<file path="src/rtl/gf_pkg.sv">
// Shared types and constants for the serial GF multiply/reduce engine.
// Optional build macro: GF_RADIX4_EN (two multiplier bits per MUL edge).
package gf_pkg;

   typedef enum logic [1:0] {
      IDLE = 2'd0,
      MUL  = 2'd1,
      RED  = 2'd2,
      DONE = 2'd3
   } state_e;

   localparam int W      = 32;
   localparam int LOG2_W = $clog2(W);

`ifdef GF_RADIX4_EN
   localparam int RADIX_BITS = 2;
`else
   localparam int RADIX_BITS = 1;
`endif

   localparam int MUL_STEPS = W / RADIX_BITS;

endpackage

</file>
<file path="src/rtl/gf_red_step.sv">
// One conditional-XOR reduction step: if acc[j] is set, cancel it by
// XOR-ing in the field polynomial aligned so its degree-m bit lands on j.
module gf_red_step #(
   parameter int DATA_WIDTH = 32,
   parameter int MW         = $clog2(DATA_WIDTH) + 1
) (
   input  logic [2*DATA_WIDTH-1:0] acc_i,
   input  logic [DATA_WIDTH:0]     poly_i,
   input  logic [MW-1:0]           j_i,
   input  logic [MW-1:0]           m_i,
   output logic [2*DATA_WIDTH-1:0] acc_o
);

   logic [MW-1:0]           shamt;
   logic [2*DATA_WIDTH-1:0] poly_ext;

   assign shamt    = j_i - m_i;
   assign poly_ext = {{(DATA_WIDTH-1){1'b0}}, poly_i} << shamt;
   assign acc_o    = acc_i[j_i] ? (acc_i ^ poly_ext) : acc_i;

endmodule

</file>
<file path="src/rtl/gf_serial_mulred.sv">
// Serial shift-and-add multiplier (integer or carry-less) with optional
// bit-serial reduction modulo a GF(2^m) polynomial.
// Optional build macro: GF_RADIX4_EN consumes two bits of b per MUL edge.
module gf_serial_mulred
   import gf_pkg::*;
#(
   parameter int DATA_WIDTH = W
) (
   input  logic                          clk,
   input  logic                          resetn,
   input  logic                          op_enable,
   input  logic                          red_funct,
   input  logic                          carry_option,
   input  logic [$clog2(DATA_WIDTH):0]   in_width,
   input  logic [DATA_WIDTH:0]           polyn_red_in,
   input  logic [DATA_WIDTH-1:0]         in_a,
   input  logic [DATA_WIDTH-1:0]         in_b,
   output logic [2*DATA_WIDTH-1:0]       out_mult,
   output logic [DATA_WIDTH-1:0]         out_poly,
   output logic                          op_finish,
   output logic                          busy
);

   localparam int              MW        = $clog2(DATA_WIDTH) + 1;
   localparam int              STEPS     = DATA_WIDTH / RADIX_BITS;
   localparam logic [MW-1:0]   LAST_STEP = MW'(STEPS - 1);
   localparam logic [MW-1:0]   FULL_M    = MW'(DATA_WIDTH);

   state_e                  state_q,    state_d;
   logic [MW-1:0]           cnt_q,      cnt_d;
   logic [2*DATA_WIDTH-1:0] a_q,        a_d;
   logic [DATA_WIDTH-1:0]   b_q,        b_d;
   logic [2*DATA_WIDTH-1:0] acc_q,      acc_d;
   logic [2*DATA_WIDTH-1:0] prod_q,     prod_d;
   logic [DATA_WIDTH:0]     poly_q,     poly_d;
   logic [MW-1:0]           m_q,        m_d;
   logic                    red_q,      red_d;
   logic                    int_q,      int_d;
   logic [2*DATA_WIDTH-1:0] out_mult_q, out_mult_d;
   logic [DATA_WIDTH-1:0]   out_poly_q, out_poly_d;

   logic [MW-1:0]           m_eff;
   logic [DATA_WIDTH-1:0]   op_mask;
   logic [2*DATA_WIDTH-1:0] pp;
   logic [2*DATA_WIDTH-1:0] mul_acc;
   logic [2*DATA_WIDTH-1:0] red_acc;
`ifdef GF_RADIX4_EN
   logic [2*DATA_WIDTH-1:0] pp_hi;
`endif

   // Effective field degree and operand mask for the request being sampled.
   always_comb begin
      // NOTE: every combinational output gets a default first so no path leaves it unassigned (no latch).
      m_eff   = in_width;
      op_mask = '1;
      if (in_width == '0 || in_width > FULL_M) begin
         m_eff = FULL_M;
      end
      if (red_funct) begin
         for (int k = 0; k < DATA_WIDTH; k++) begin
            op_mask[k] = (k < int'(m_eff));
         end
      end
   end

   // One multiplier step: accumulate the shifted multiplicand for the low bit(s) of b.
   always_comb begin
      pp      = b_q[0] ? a_q : '0;
      mul_acc = int_q ? (acc_q + pp) : (acc_q ^ pp);
`ifdef GF_RADIX4_EN
      pp_hi   = b_q[1] ? (a_q << 1) : '0;
      mul_acc = int_q ? (acc_q + pp + pp_hi) : (acc_q ^ pp ^ pp_hi);
`endif
   end

   gf_red_step #(
      .DATA_WIDTH (DATA_WIDTH),
      .MW         (MW)
   ) u_red_step (
      .acc_i  (acc_q),
      .poly_i (poly_q),
      .j_i    (cnt_q),
      .m_i    (m_q),
      .acc_o  (red_acc)
   );

   // Next-state and datapath update for the IDLE/MUL/RED/DONE sequence.
   always_comb begin
      state_d    = state_q;
      cnt_d      = cnt_q;
      a_d        = a_q;
      b_d        = b_q;
      acc_d      = acc_q;
      prod_d     = prod_q;
      poly_d     = poly_q;
      m_d        = m_q;
      red_d      = red_q;
      int_d      = int_q;
      out_mult_d = out_mult_q;
      out_poly_d = out_poly_q;

      unique case (state_q)
         IDLE, DONE: begin
            state_d = IDLE;
            if (op_enable) begin
               state_d = MUL;
               cnt_d   = '0;
               a_d     = {{DATA_WIDTH{1'b0}}, in_a & op_mask};
               b_d     = in_b & op_mask;
               acc_d   = '0;
               poly_d  = polyn_red_in;
               m_d     = m_eff;
               red_d   = red_funct;
               int_d   = carry_option & ~red_funct;
            end
         end
         MUL: begin
            acc_d = mul_acc;
            a_d   = a_q << RADIX_BITS;
            b_d   = b_q >> RADIX_BITS;
            cnt_d = cnt_q + MW'(1);
            if (cnt_q == LAST_STEP) begin
               if (red_q && m_q >= MW'(2)) begin
                  state_d = RED;
                  prod_d  = mul_acc;
                  // Highest possible product bit for m-bit operands is 2m-2.
                  cnt_d   = (m_q << 1) - MW'(2);
               end else begin
                  state_d    = DONE;
                  out_mult_d = mul_acc;
                  out_poly_d = mul_acc[DATA_WIDTH-1:0];
               end
            end
         end
         RED: begin
            acc_d = red_acc;
            cnt_d = cnt_q - MW'(1);
            if (cnt_q == m_q) begin
               state_d    = DONE;
               out_mult_d = prod_q;
               out_poly_d = red_acc[DATA_WIDTH-1:0];
            end
         end
         default: state_d = IDLE;
      endcase
   end

   // State and datapath registers; reset aborts any operation in flight.
   always_ff @(posedge clk or negedge resetn) begin
      if (!resetn) begin
         state_q    <= IDLE;
         cnt_q      <= '0;
         a_q        <= '0;
         b_q        <= '0;
         acc_q      <= '0;
         prod_q     <= '0;
         poly_q     <= '0;
         m_q        <= '0;
         red_q      <= 1'b0;
         int_q      <= 1'b0;
         out_mult_q <= '0;
         out_poly_q <= '0;
      end else begin
         // NOTE: non-blocking assignments so every register samples pre-edge values.
         state_q    <= state_d;
         cnt_q      <= cnt_d;
         a_q        <= a_d;
         b_q        <= b_d;
         acc_q      <= acc_d;
         prod_q     <= prod_d;
         poly_q     <= poly_d;
         m_q        <= m_d;
         red_q      <= red_d;
         int_q      <= int_d;
         out_mult_q <= out_mult_d;
         out_poly_q <= out_poly_d;
      end
   end

   assign out_mult  = out_mult_q;
   assign out_poly  = out_poly_q;
   assign op_finish = (state_q == DONE);
   assign busy      = (state_q == MUL) || (state_q == RED);

endmodule

</file>
<file path="config.mk">
export PLATFORM = asap7
export DESIGN_NAME = gf_serial_mulred
export DESIGN_NICKNAME = d
export VERILOG_FILES = /design/src/rtl/gf_pkg.sv /design/src/rtl/gf_red_step.sv /design/src/rtl/gf_serial_mulred.sv
export SDC_FILE = /design/constraint.sdc
export NUM_CORES = 1
export LEC_CHECK = 0
export BUFFER_PORTS_ARGS = -buffer_cell BUFx2_ASAP7_75t_R
export CORE_ASPECT_RATIO = 1.25
export CORE_MARGIN = 1.5
export CORE_UTILIZATION = 57
export CORNER = BC
export DETAILED_ROUTE_END_ITERATION = 8
export GPL_ROUTABILITY_DRIVEN = 1
export PLACE_DENSITY = 0.8
export SYNTH_ARGS = -nofsm -noshare
export SYNTH_HDL_FRONTEND = slang
export SYNTH_HIERARCHICAL = 1
export SYNTH_MINIMUM_KEEP_SIZE = 0
export SYNTH_SLANG_ARGS = --single-unit
</file>
<file path="constraint.sdc">
# times in ps, capacitances in fF
create_clock -name clk -period 410 [get_ports clk]
set_input_delay 102.5 -clock clk [delete_from_list [all_inputs] [get_ports clk]]
set_output_delay 102.5 -clock clk [all_outputs]
set_load 5 [all_outputs]
</file>
==> impl_metrics.py, run 1 <==
metrics = {
    "floorplan": {
        "core_sq_um": 900,
        "die_area_sq_um": 1100,
        "core.rowCount": 124,
        "start_util_pct": 57.4,
        "die_h_microns": 36.7,
        "ios": 206,
        "die_w_microns": 29.9,
    },
    "logic_synthesis": {
        "synth.largest_area_cell": "DFFASRHQNx1",
        "yosysUniqueCellTypes": 49,
        "ys.flop_type": "DFFASRHQNx1",
        "synth_seq_cells": 369,
        "synth_top_area_share_pct": 27.1,
        "synthCells": 4089,
        "async_reset_ff_share_pct": 100,
        "netlist_area_sq_um": 516,
        "yosysSeqAreaShare_pct": 27.1,
        "syn_avg_cell_area_sq_um": 0.126,
        "ys_warn_count": 33,
        "ys_top_cells_by_area": "DFFASRHQNx1 (27%), XNOR2x2 (6.2%), AO21x1 (5.2%), BUFx2 (4.7%), OR3x1 (4.4%)",
    },
    "grt": {
        "grt_use_total_pct": 16.4,
        "grt.busiest_layer": "M2",
        "globalRoutem3Util_pct": 33.4,
        "grt_use_m4_pct": 3.72,
        "grt_pass1_wl_microns": 22500,
        "grt_pass1_vias": 37400,
        "gr-usage-m2_pct": 33.6,
        "grt_overflow": 0,
        "grt_max_degree": 84,
    },
    "sta": {
        "min_period_ps": 417,
        "fmax_mhz": 2400,
        "setup_viol": 3,
        "worst_slew_pin_slew_ps": 202,
        "hold_viol_final": 0,
        "post-route-period-util_pct": 102,
        "rsz0062_at_grt": "no",
        "max_slew_margin_pct": 37.0,
        "slew_violations": 0,
        "fin_ws_ps": -6.89,
        "clock_skew_ps": 10.1,
    },
    "status": {
        "violations": "setup timing",
        "status": "complete, but fails checks",
    },
    "routing": {
        "drtPass1Iterations": 5,
        "via_per_inst": 9.05,
        "drcViolationCount": 0,
        "finalWirelength_microns": 15700,
        "vias": 43700,
        "wl_per_cell_microns": 3.26,
        "ant_nets": 0,
        "drt_iter0_drc": 1360,
    },
    "final_layout": {
        "syn_to_final_growth_pct": 7.76,
        "drive_above_1_share_pct": 34.3,
        "final_cells": 4825,
        "nFillCells": 4797,
        "antennaDiodeCount": 0,
        "final_nets": 4608,
    },
    "setup_path": {
        "crit_type": "flop to flop",
        "critical_path_arrival_ps": 484,
        "r2r_end": "acc_q[53]",
        "crit_path_start": "cnt_q[0]",
        "start_kind": "flop",
        "ff2ff_path_depth": 13,
        "critPathCaptureType": "flop",
        "critPathRequiredTime_ps": 477,
        "crit_fanout": 45,
        "ff2ff_setup_slack_ps": -7,
        "r2r_start": "cnt_q[0]",
    },
    "worst_hold_path": {
        "min-delay-path-class": "primary input to async pin",
    },
    "clock_network": {
        "htree_levels": 1,
        "cts_tree": "done",
        "clk_path_buf_depth": 3,
        "clk_latency_ps": 78,
        "clockRootBuffer": "BUFx8",
        "numCtsBuffers": 21,
        "path_clk_slew_ps": 19,
        "ctsHoldBuffers": 0,
        "cts.sinks": 369,
    },
    "placed_design": {
        "place_hpwl_microns": 12400,
        "portBuffers": 205,
        "dp.cells": 4781,
        "place.gp.congestion": 0.702,
    },
    "flow_run": {
        "cap_violations": 0,
    },
}
==> per-layer routing <==
metal | wire (microns) | part of all wire, % | up-vias
M1 | - | - | 15100
M4 | 2350 | 15 | 697
M6 | 11 | 0.070 | 19
M3 | 7600 | 48 | 4483
M7 | 106 | 0.67 | -
M5 | 1410 | 8.9 | 27
M2 | 4250 | 27 | 23400
==> flip-flops by register name, summed over array words and instances (netlist names) <==
name / cells
acc_q: 64
b_q: 32
prod_q: 64
out_mult: 64
a_q: 64
state_q: 2
out_poly: 32
poly_q: 33
cnt_q: 6
m_q: 6
red_q: 1
int_q: 1
==> final cells by class <==
cell class | count | area [sq um] | share of cell area, %
clock buffer | 27 | 7.30 | 1.31
tap | 311 | 9.07 | 1.63
multi-input combinational | 2926 | 329 | 59.2
tie | 369 | 16.1 | 2.90
clock inverter | 11 | 1.53 | 0.275
sequential | 369 | 140 | 25.1
timing repair buffer | 402 | 35.2 | 6.32
inverter | 410 | 18.1 | 3.25
==> cells in the mapped netlist, types with 33 or more instances <==
cell         count
INVx1          406
DFFASRHQNx1    369
BUFx2          335
AO21x1         307
OR3x1          259
NAND2x1        225
AND3x1         204
XNOR2x2        201
OA21x2         185
OR2x2          168
AOI21x1        159
AND2x2         151
NOR2x1         133
OR4x1          107
OA211x2         91
AO222x2         81
OR5x1           69
AND4x1          63
AO32x1          47
OAI21x1         46
MAJx2           42
NAND3x1         42
AO221x1         34
BUFx3           33
NOR3x1          33
==> timing repair <==
action | 4_1_cts | 5_1_grt
endpoints found under the setup margin | 0 | 13
setup buffers | 0 | 4
resized for setup | 0 | 2
==> metrics by stage <==
stage / hold WS, ps / worst slack [ps] / TNS [ps] / utilization, % / area (sq um)
global route: 34.8 / 1.76 / 0 / 61.8 / 556
CTS: 32.0 / 10.2 / 0 / 61.7 / 555
detailed placement: 38.6 / 15.3 / 0 / 60.7 / 547
floorplan: 36.9 / -0.347 / -0.347 / - / 533
global placement: 38.4 / 18.3 / 0 / 60.7 / 547
finish: 32.0 / -6.89 / -11.1 / 61.8 / 556
==> kinds of logic (layout without fill, tap and decap cells) <==
kind of cell	after synthesis	after routing	share of synthesized area, %
and+or+nand+nor	1466	1466	26.8
AOI/OAI and AO/OA	1178	1178	28.3
buffers and inverters	793	850	9.19
DFF	369	369	27.1
xor gates and xnor gates	239	239	7.44
adders and majority gates	43	43	1.11
other	1	369	0.00847
==> worst max-delay path by stage <==
stage          slack (ps)           end  cells past startpoint
6_report               -7     acc_q[53]                     13
3_3_place_gp           18  out_poly[24]                     16
2_1_floorplan        -0.3     acc_q[53]                     17
4_1_cts                10     acc_q[32]                     16
3_5_place_dp           15  out_poly[24]                     16
5_1_grt                 2  out_poly[24]                     16
==> cells in the final DEF, fill, tap and decap left out, drive strengths merged, types with 25 or more instances in the layout <==
cell / instances
AO32: 47
NAND2: 225
AND4: 63
AO211: 27
AO33: 32
MAJ: 42
AND3: 204
AOI21: 159
NOR3: 33
OR2: 168
OR3: 259
NAND3: 42
AND2: 151
AO222: 81
DFFASRHQN: 369
OR4: 107
OAI21: 46
XNOR2: 208
OA211: 91
AO31: 26
INV: 419
AO21: 308
XOR2: 31
OA31: 25
OR5: 69
NOR2: 133
TIEHI: 369
BUF: 429
AO221: 34
OA21: 185
==> critical path, stage by stage, from the launching register on <==
cell	delay, ps
DFFASRHQNx1	47
INVx2	10
BUFx6f	19
AND2x2	34
AO21x1	21
NAND2x1	13
AOI221x1	19
OA33x2	39
AND2x2	41
AND5x1	29
OR5x1	32
AO21x1	15
OA21x2	17
OA211x2	28
Power of run 1 is left out: the tool's default activity adds up to more than one toggle a clock period on the data nets, which glitch-free logic cannot reach.
==> run 2: changes to the inputs <==
==> constraint.sdc (replaced) <==
# times in ps, capacitances in fF
create_clock -name clk -period 410 [get_ports clk]
set_input_delay 41 -clock clk [delete_from_list [all_inputs] [get_ports clk]]
set_output_delay 41 -clock clk [all_outputs]
set_load 5 [all_outputs]
==> run 2 against run 1 <==
The flow still finishes with violations (setup timing); clock-buffer cell count decreased by 2; via count increased by 1.9%; final area increased by 2.4%; sequential share of layout area decreased by 0.59 points; critical path depth unchanged; hold slack got worse by 27 ps; critical path type unchanged.
==> impl_metrics.py, run 2 (same netlist as run 1, synthesis figures left out) <==
metrics = {
    "status": {
        "status": "complete, but fails checks",
        "violations": "setup timing",
    },
    "placed_design": {
        "dp.cells": 4797,
        "place_hpwl_microns": 12400,
        "place.gp.congestion": 0.713,
        "pre_cts_ws_ps": 16.3,
        "portBuffers": 205,
    },
    "sta": {
        "max_slew_margin_pct": 5.92,
        "hold_viol_final": 0,
        "slew_violations": 0,
        "min_period_ps": 416,
        "fmax_mhz": 2410,
        "worst_slew_pin_slew_ps": 301,
        "setup_viol": 2,
        "post-route-period-util_pct": 101,
        "whs_ps": 5.17,
        "clock_skew_ps": 10.5,
        "fin_ws_ps": -5.66,
    },
    "final_layout": {
        "drive_above_1_share_pct": 36.7,
        "antennaDiodeCount": 0,
        "layout_commonest_cell": "INVx1",
        "syn_to_final_growth_pct": 10.4,
        "mostFrequentLayoutCells": "INVx1 (404), DFFASRHQNx1 (369), TIEHIx1 (369)",
        "final_nets": 4782,
        "final_cells": 4999,
        "nFillCells": 4706,
        "final_core_util_pct": 63.3,
    },
    "floorplan": {
        "start_util_pct": 57.4,
        "ios": 206,
        "die_area_sq_um": 1100,
        "core.rowCount": 124,
        "core_sq_um": 900,
        "die_w_microns": 29.9,
        "die_h_microns": 36.7,
    },
    "routing": {
        "wl_m4_microns": 2330,
        "m3_length_microns": 7940,
        "drt_iter0_drc": 1418,
        "drtPass1Iterations": 5,
        "finalWirelength_microns": 16000,
        "drcViolationCount": 0,
        "vias": 44500,
        "wl_per_cell_microns": 3.20,
        "via_per_inst": 8.90,
        "ant_nets": 0,
        "wl_m2_microns": 4250,
    },
    "clock_network": {
        "cts.sinks": 369,
        "numCtsBuffers": 21,
        "path_clk_slew_ps": 18,
        "htree_levels": 1,
        "clk_path_buf_depth": 3,
        "clk_latency_ps": 78,
        "clockRootBuffer": "BUFx8",
        "cts_tree": "done",
    },
    "grt": {
        "grt_use_total_pct": 16.7,
        "grt_overflow": 0,
        "grt_pass1_wl_microns": 23000,
        "grt_max_degree": 112,
        "grt_pass1_vias": 38200,
    },
    "setup_path": {
        "ff2ff_path_depth": 13,
        "cpMostUsedCell": "NAND2x1",
        "critPathRequiredTime_ps": 466,
        "crit_type": "flop to flop",
        "start_kind": "flop",
        "crit_fanout": 48,
        "worstPathCellList": "INVx1, BUFx3, OA21x2, AOI211x1, OR4x1, NAND2x1, BUFx6f, AND3x1, OA31x2, XOR2x2, NAND2x1, AO32x1, AOI21x1",
        "worst-path-buf-inv": 3,
        "crit_path_start": "cnt_q[2]",
        "worstSetupEndpoint": "acc_q[35]",
        "ff2ff_setup_slack_ps": -6,
        "crit_cells": 13,
        "critical_path_arrival_ps": 472,
        "critPathSlowestCell": "DFFASRHQNx1",
        "cp_top_family": "compound AO/OA/AOI/OAI gates",
        "r2r_start": "cnt_q[2]",
        "critPathMaxStageDelay_ps": 52,
        "critPathCaptureType": "flop",
        "r2r_end": "acc_q[35]",
    },
    "flow_run": {
        "cap_violations": 0,
    },
    "worst_hold_path": {
        "min-delay-path-class": "primary input to flop",
    },
}
run 2: repair_timing:
action,4_1_cts,5_1_grt
setup buffers,0,8
endpoints found under the setup margin,0,17
endpoints found under the hold margin,152,0
gates resized for setup,0,3
hold buffers,155,0
run 2: how the worst min path moves through the flow:
stage | from | to | slack (ps) | cells after the start
5_1_grt | in_b[29] | b_q[29] | 1 | 5
2_1_floorplan | resetn | a_q[0] | 24 | 0
3_3_place_gp | out_mult[23] | out_mult[23] | 38 | 1
3_5_place_dp | out_poly[27] | out_poly[27] | 39 | 1
4_1_cts | in_b[3] | b_q[3] | 0.4 | 5
6_report | in_b[1] | b_q[1] | 5 | 5
run 2: tightest hold or removal path, cell delays in order:
cell and delay [ps]:
BUFx2 11, BUFx2 13, NAND2x1 8, AO222x2 16
INVx1 5
run 2: area by class of cell:
type                            instances  area [sq um]  share of cell area, %
Sequential cell                       369           140                   24.5
Inverter                              410          18.1                   3.17
Clock inverter                         13          2.89                  0.507
Tie cell                              369          16.1                   2.83
Multi-Input combinational cell       2927           330                   57.8
Clock buffer                           25          7.01                   1.23
Timing Repair Buffer                  575          47.3                   8.29
Tap cell                              311          9.07                   1.59
run 2: metrics by stage:
stage	instance area (sq um)	setup TNS, ps
6_report	570	-8.05
5_1_grt	570	-8.36
4_1_cts	569	0
3_5_place_dp	548	0
3_3_place_gp	548	0
2_1_floorplan	533	-0.347
run 2: routing by layer:
| layer | global-route usage (%) | share of wire [%] | vias to the layer above |
|---|---|---|---|
| M7 | 0.553 | 0.38 | - |
| M6 | 0.0903 | 0.11 | 12 |
| M5 | 8.70 | 8.7 | 18 |
| M4 | 3.80 | 15 | 678 |
| M3 | 34.9 | 50 | 4455 |
| M2 | 33.9 | 27 | 23900 |
| M1 | - | - | 15400 |
Power of run 2 is left out for the same reason.
==> run 3: changes to the inputs <==
CORE_UTILIZATION = 35   (was 57)
PLACE_DENSITY = unset   (was 0.8)
SKIP_CTS_REPAIR_TIMING = 1   (was unset)
==> run 3 against run 2 <==
The run still ends with setup timing unresolved; maximum frequency is 1.6% lower; hold slack worse by 3.2 ps; register-to-register slack got worse by 7 ps; final area increased by 0.17%; core utilization shrank 24 points; largest cell class unchanged.
==> impl_metrics.py, run 3 (same netlist as run 1, synthesis figures left out) <==
metrics = {
    "status": {
        "status": "complete, but fails checks",
        "violations": "setup timing",
    },
    "floorplan": {
        "start_util_pct": 35.2,
        "core_sq_um": 1470,
        "die_area_sq_um": 1720,
        "die_h_microns": 45.9,
        "die_w_microns": 37.4,
        "ios": 206,
        "core.rowCount": 158,
    },
    "sta": {
        "hold_viol_final": 0,
        "clock_skew_ps": 15.0,
        "fmax_mhz": 2370,
        "fin_ws_ps": -12.3,
        "rsz0062_at_grt": "no",
        "post-route-period-util_pct": 103,
        "setup_viol": 3,
        "max_slew_margin_pct": 7.11,
        "slew_violations": 0,
        "whs_ps": 1.98,
        "worst_slew_pin_slew_ps": 297,
        "setup_tns_ps": -16.4,
        "min_period_ps": 422,
    },
    "setup_path": {
        "critPathSlowestCell": "DFFASRHQNx1",
        "critPathMaxStageDelay_ps": 45,
        "cp_top_family": "compound AO/OA/AOI/OAI gates",
        "critPathCaptureType": "flop",
        "critPathRequiredTime_ps": 469,
        "critical_path_arrival_ps": 482,
        "crit_fanout": 45,
        "crit_type": "flop to flop",
        "worstPathCellList": "INVx2, BUFx6f, AND2x4, AO21x1, NAND2x1, AOI221x1, OA33x2, NAND2x1, BUFx6f, BUFx6f, AO222x2, OR3x1, NAND2x1, OA211x2, AOI21x1",
        "crit_cells": 15,
        "ff2ff_path_depth": 15,
        "worst-path-buf-inv": 4,
        "start_kind": "flop",
    },
    "routing": {
        "wl_per_cell_microns": 3.51,
        "vias": 44100,
        "drcViolationCount": 0,
        "finalWirelength_microns": 17700,
        "ant_nets": 0,
        "drtPass1Iterations": 5,
        "drt_iter0_drc": 1365,
        "via_per_inst": 8.76,
    },
    "flow_run": {
        "cap_violations": 0,
    },
    "clock_network": {
        "htree_levels": 1,
        "clockRootBuffer": "BUFx16f",
        "path_clk_slew_ps": 14,
        "cts.sinks": 369,
        "clk_path_buf_depth": 3,
        "cts_tree": "done",
        "clk_latency_ps": 77,
        "numCtsBuffers": 22,
    },
    "worst_hold_path": {
        "holdPathStages": 4,
        "min-delay-path-class": "primary input to flop",
    },
    "grt": {
        "grt_overflow": 0,
        "grt_max_degree": 108,
        "grt_use_total_pct": 11.7,
        "grt_pass1_wl_microns": 24500,
        "grt_pass1_vias": 36600,
    },
    "placed_design": {
        "place_area_sq_um": 550,
        "portBuffers": 205,
        "place_hpwl_microns": 14000,
        "pre_cts_ws_ps": 17.0,
        "place.gp.congestion": 0.682,
    },
    "final_layout": {
        "layout_commonest_cell": "INVx1",
        "syn_to_final_growth_pct": 10.5,
        "design_area_sq_um": 571,
        "antennaDiodeCount": 0,
        "drive_above_1_share_pct": 36.0,
        "mostFrequentLayoutCells": "INVx1 (403), DFFASRHQNx1 (369), TIEHIx1 (369)",
        "nFillCells": 7406,
        "final_nets": 4729,
    },
}
## run 3: changes by cell type in the layout (fill, tap and decap cells not counted), sizes merged
cell and delta:
CKINVDC -3, XNOR2 -1, BUF -49, INV +1
## run 3: worst min-delay path, cell delays in order
cell and delay [ps]:
BUFx2 12, NAND2x1 8, AO222x2 16, INVx1 5
## run 3: through the flow
stage          utilization (%)  instances
2_1_floorplan                -       4457
3_3_place_gp              37.6       4882
3_5_place_dp              37.6       4882
4_1_cts                   38.4       4922
5_1_grt                   39.0       5032
6_report                  39.0       5032
## run 3: layout make-up
class | instances | area (sq um) | area share (%)
Timing Repair Buffer | 522 | 43.6 | 7.63
Clock buffer | 29 | 10.2 | 1.79
Clock inverter | 11 | 2.16 | 0.378
Sequential cell | 369 | 140 | 24.5
Inverter | 410 | 18.1 | 3.17
Tie cell | 369 | 16.1 | 2.83
Multi-Input combinational cell | 2926 | 329 | 57.7
Tap cell | 396 | 11.5 | 2.02
## run 3: routing by layer
metal / GRT usage (%) / wire length [microns]
M2: 24.8 / 5790
M7: 0.517 / 87
M3: 25.6 / 9100
M6: 0.00713 / 4
M4: 2.18 / 1790
M5: 3.81 / 908
## run 3: path summary, 6_finish.rpt
path,start,to,slack [ps]
setup / recovery,cnt_q[0],acc_q[48],-12
hold / removal,in_b[17],b_q[17],2
setup reg to reg,cnt_q[0],acc_q[48],-12
hold reg to reg,out_poly[25],out_poly[25],39
max in group asynchronous,resetn,poly_q[23],282
min in group asynchronous,resetn,acc_q[34],5
Power of run 3 is left out for the same reason.
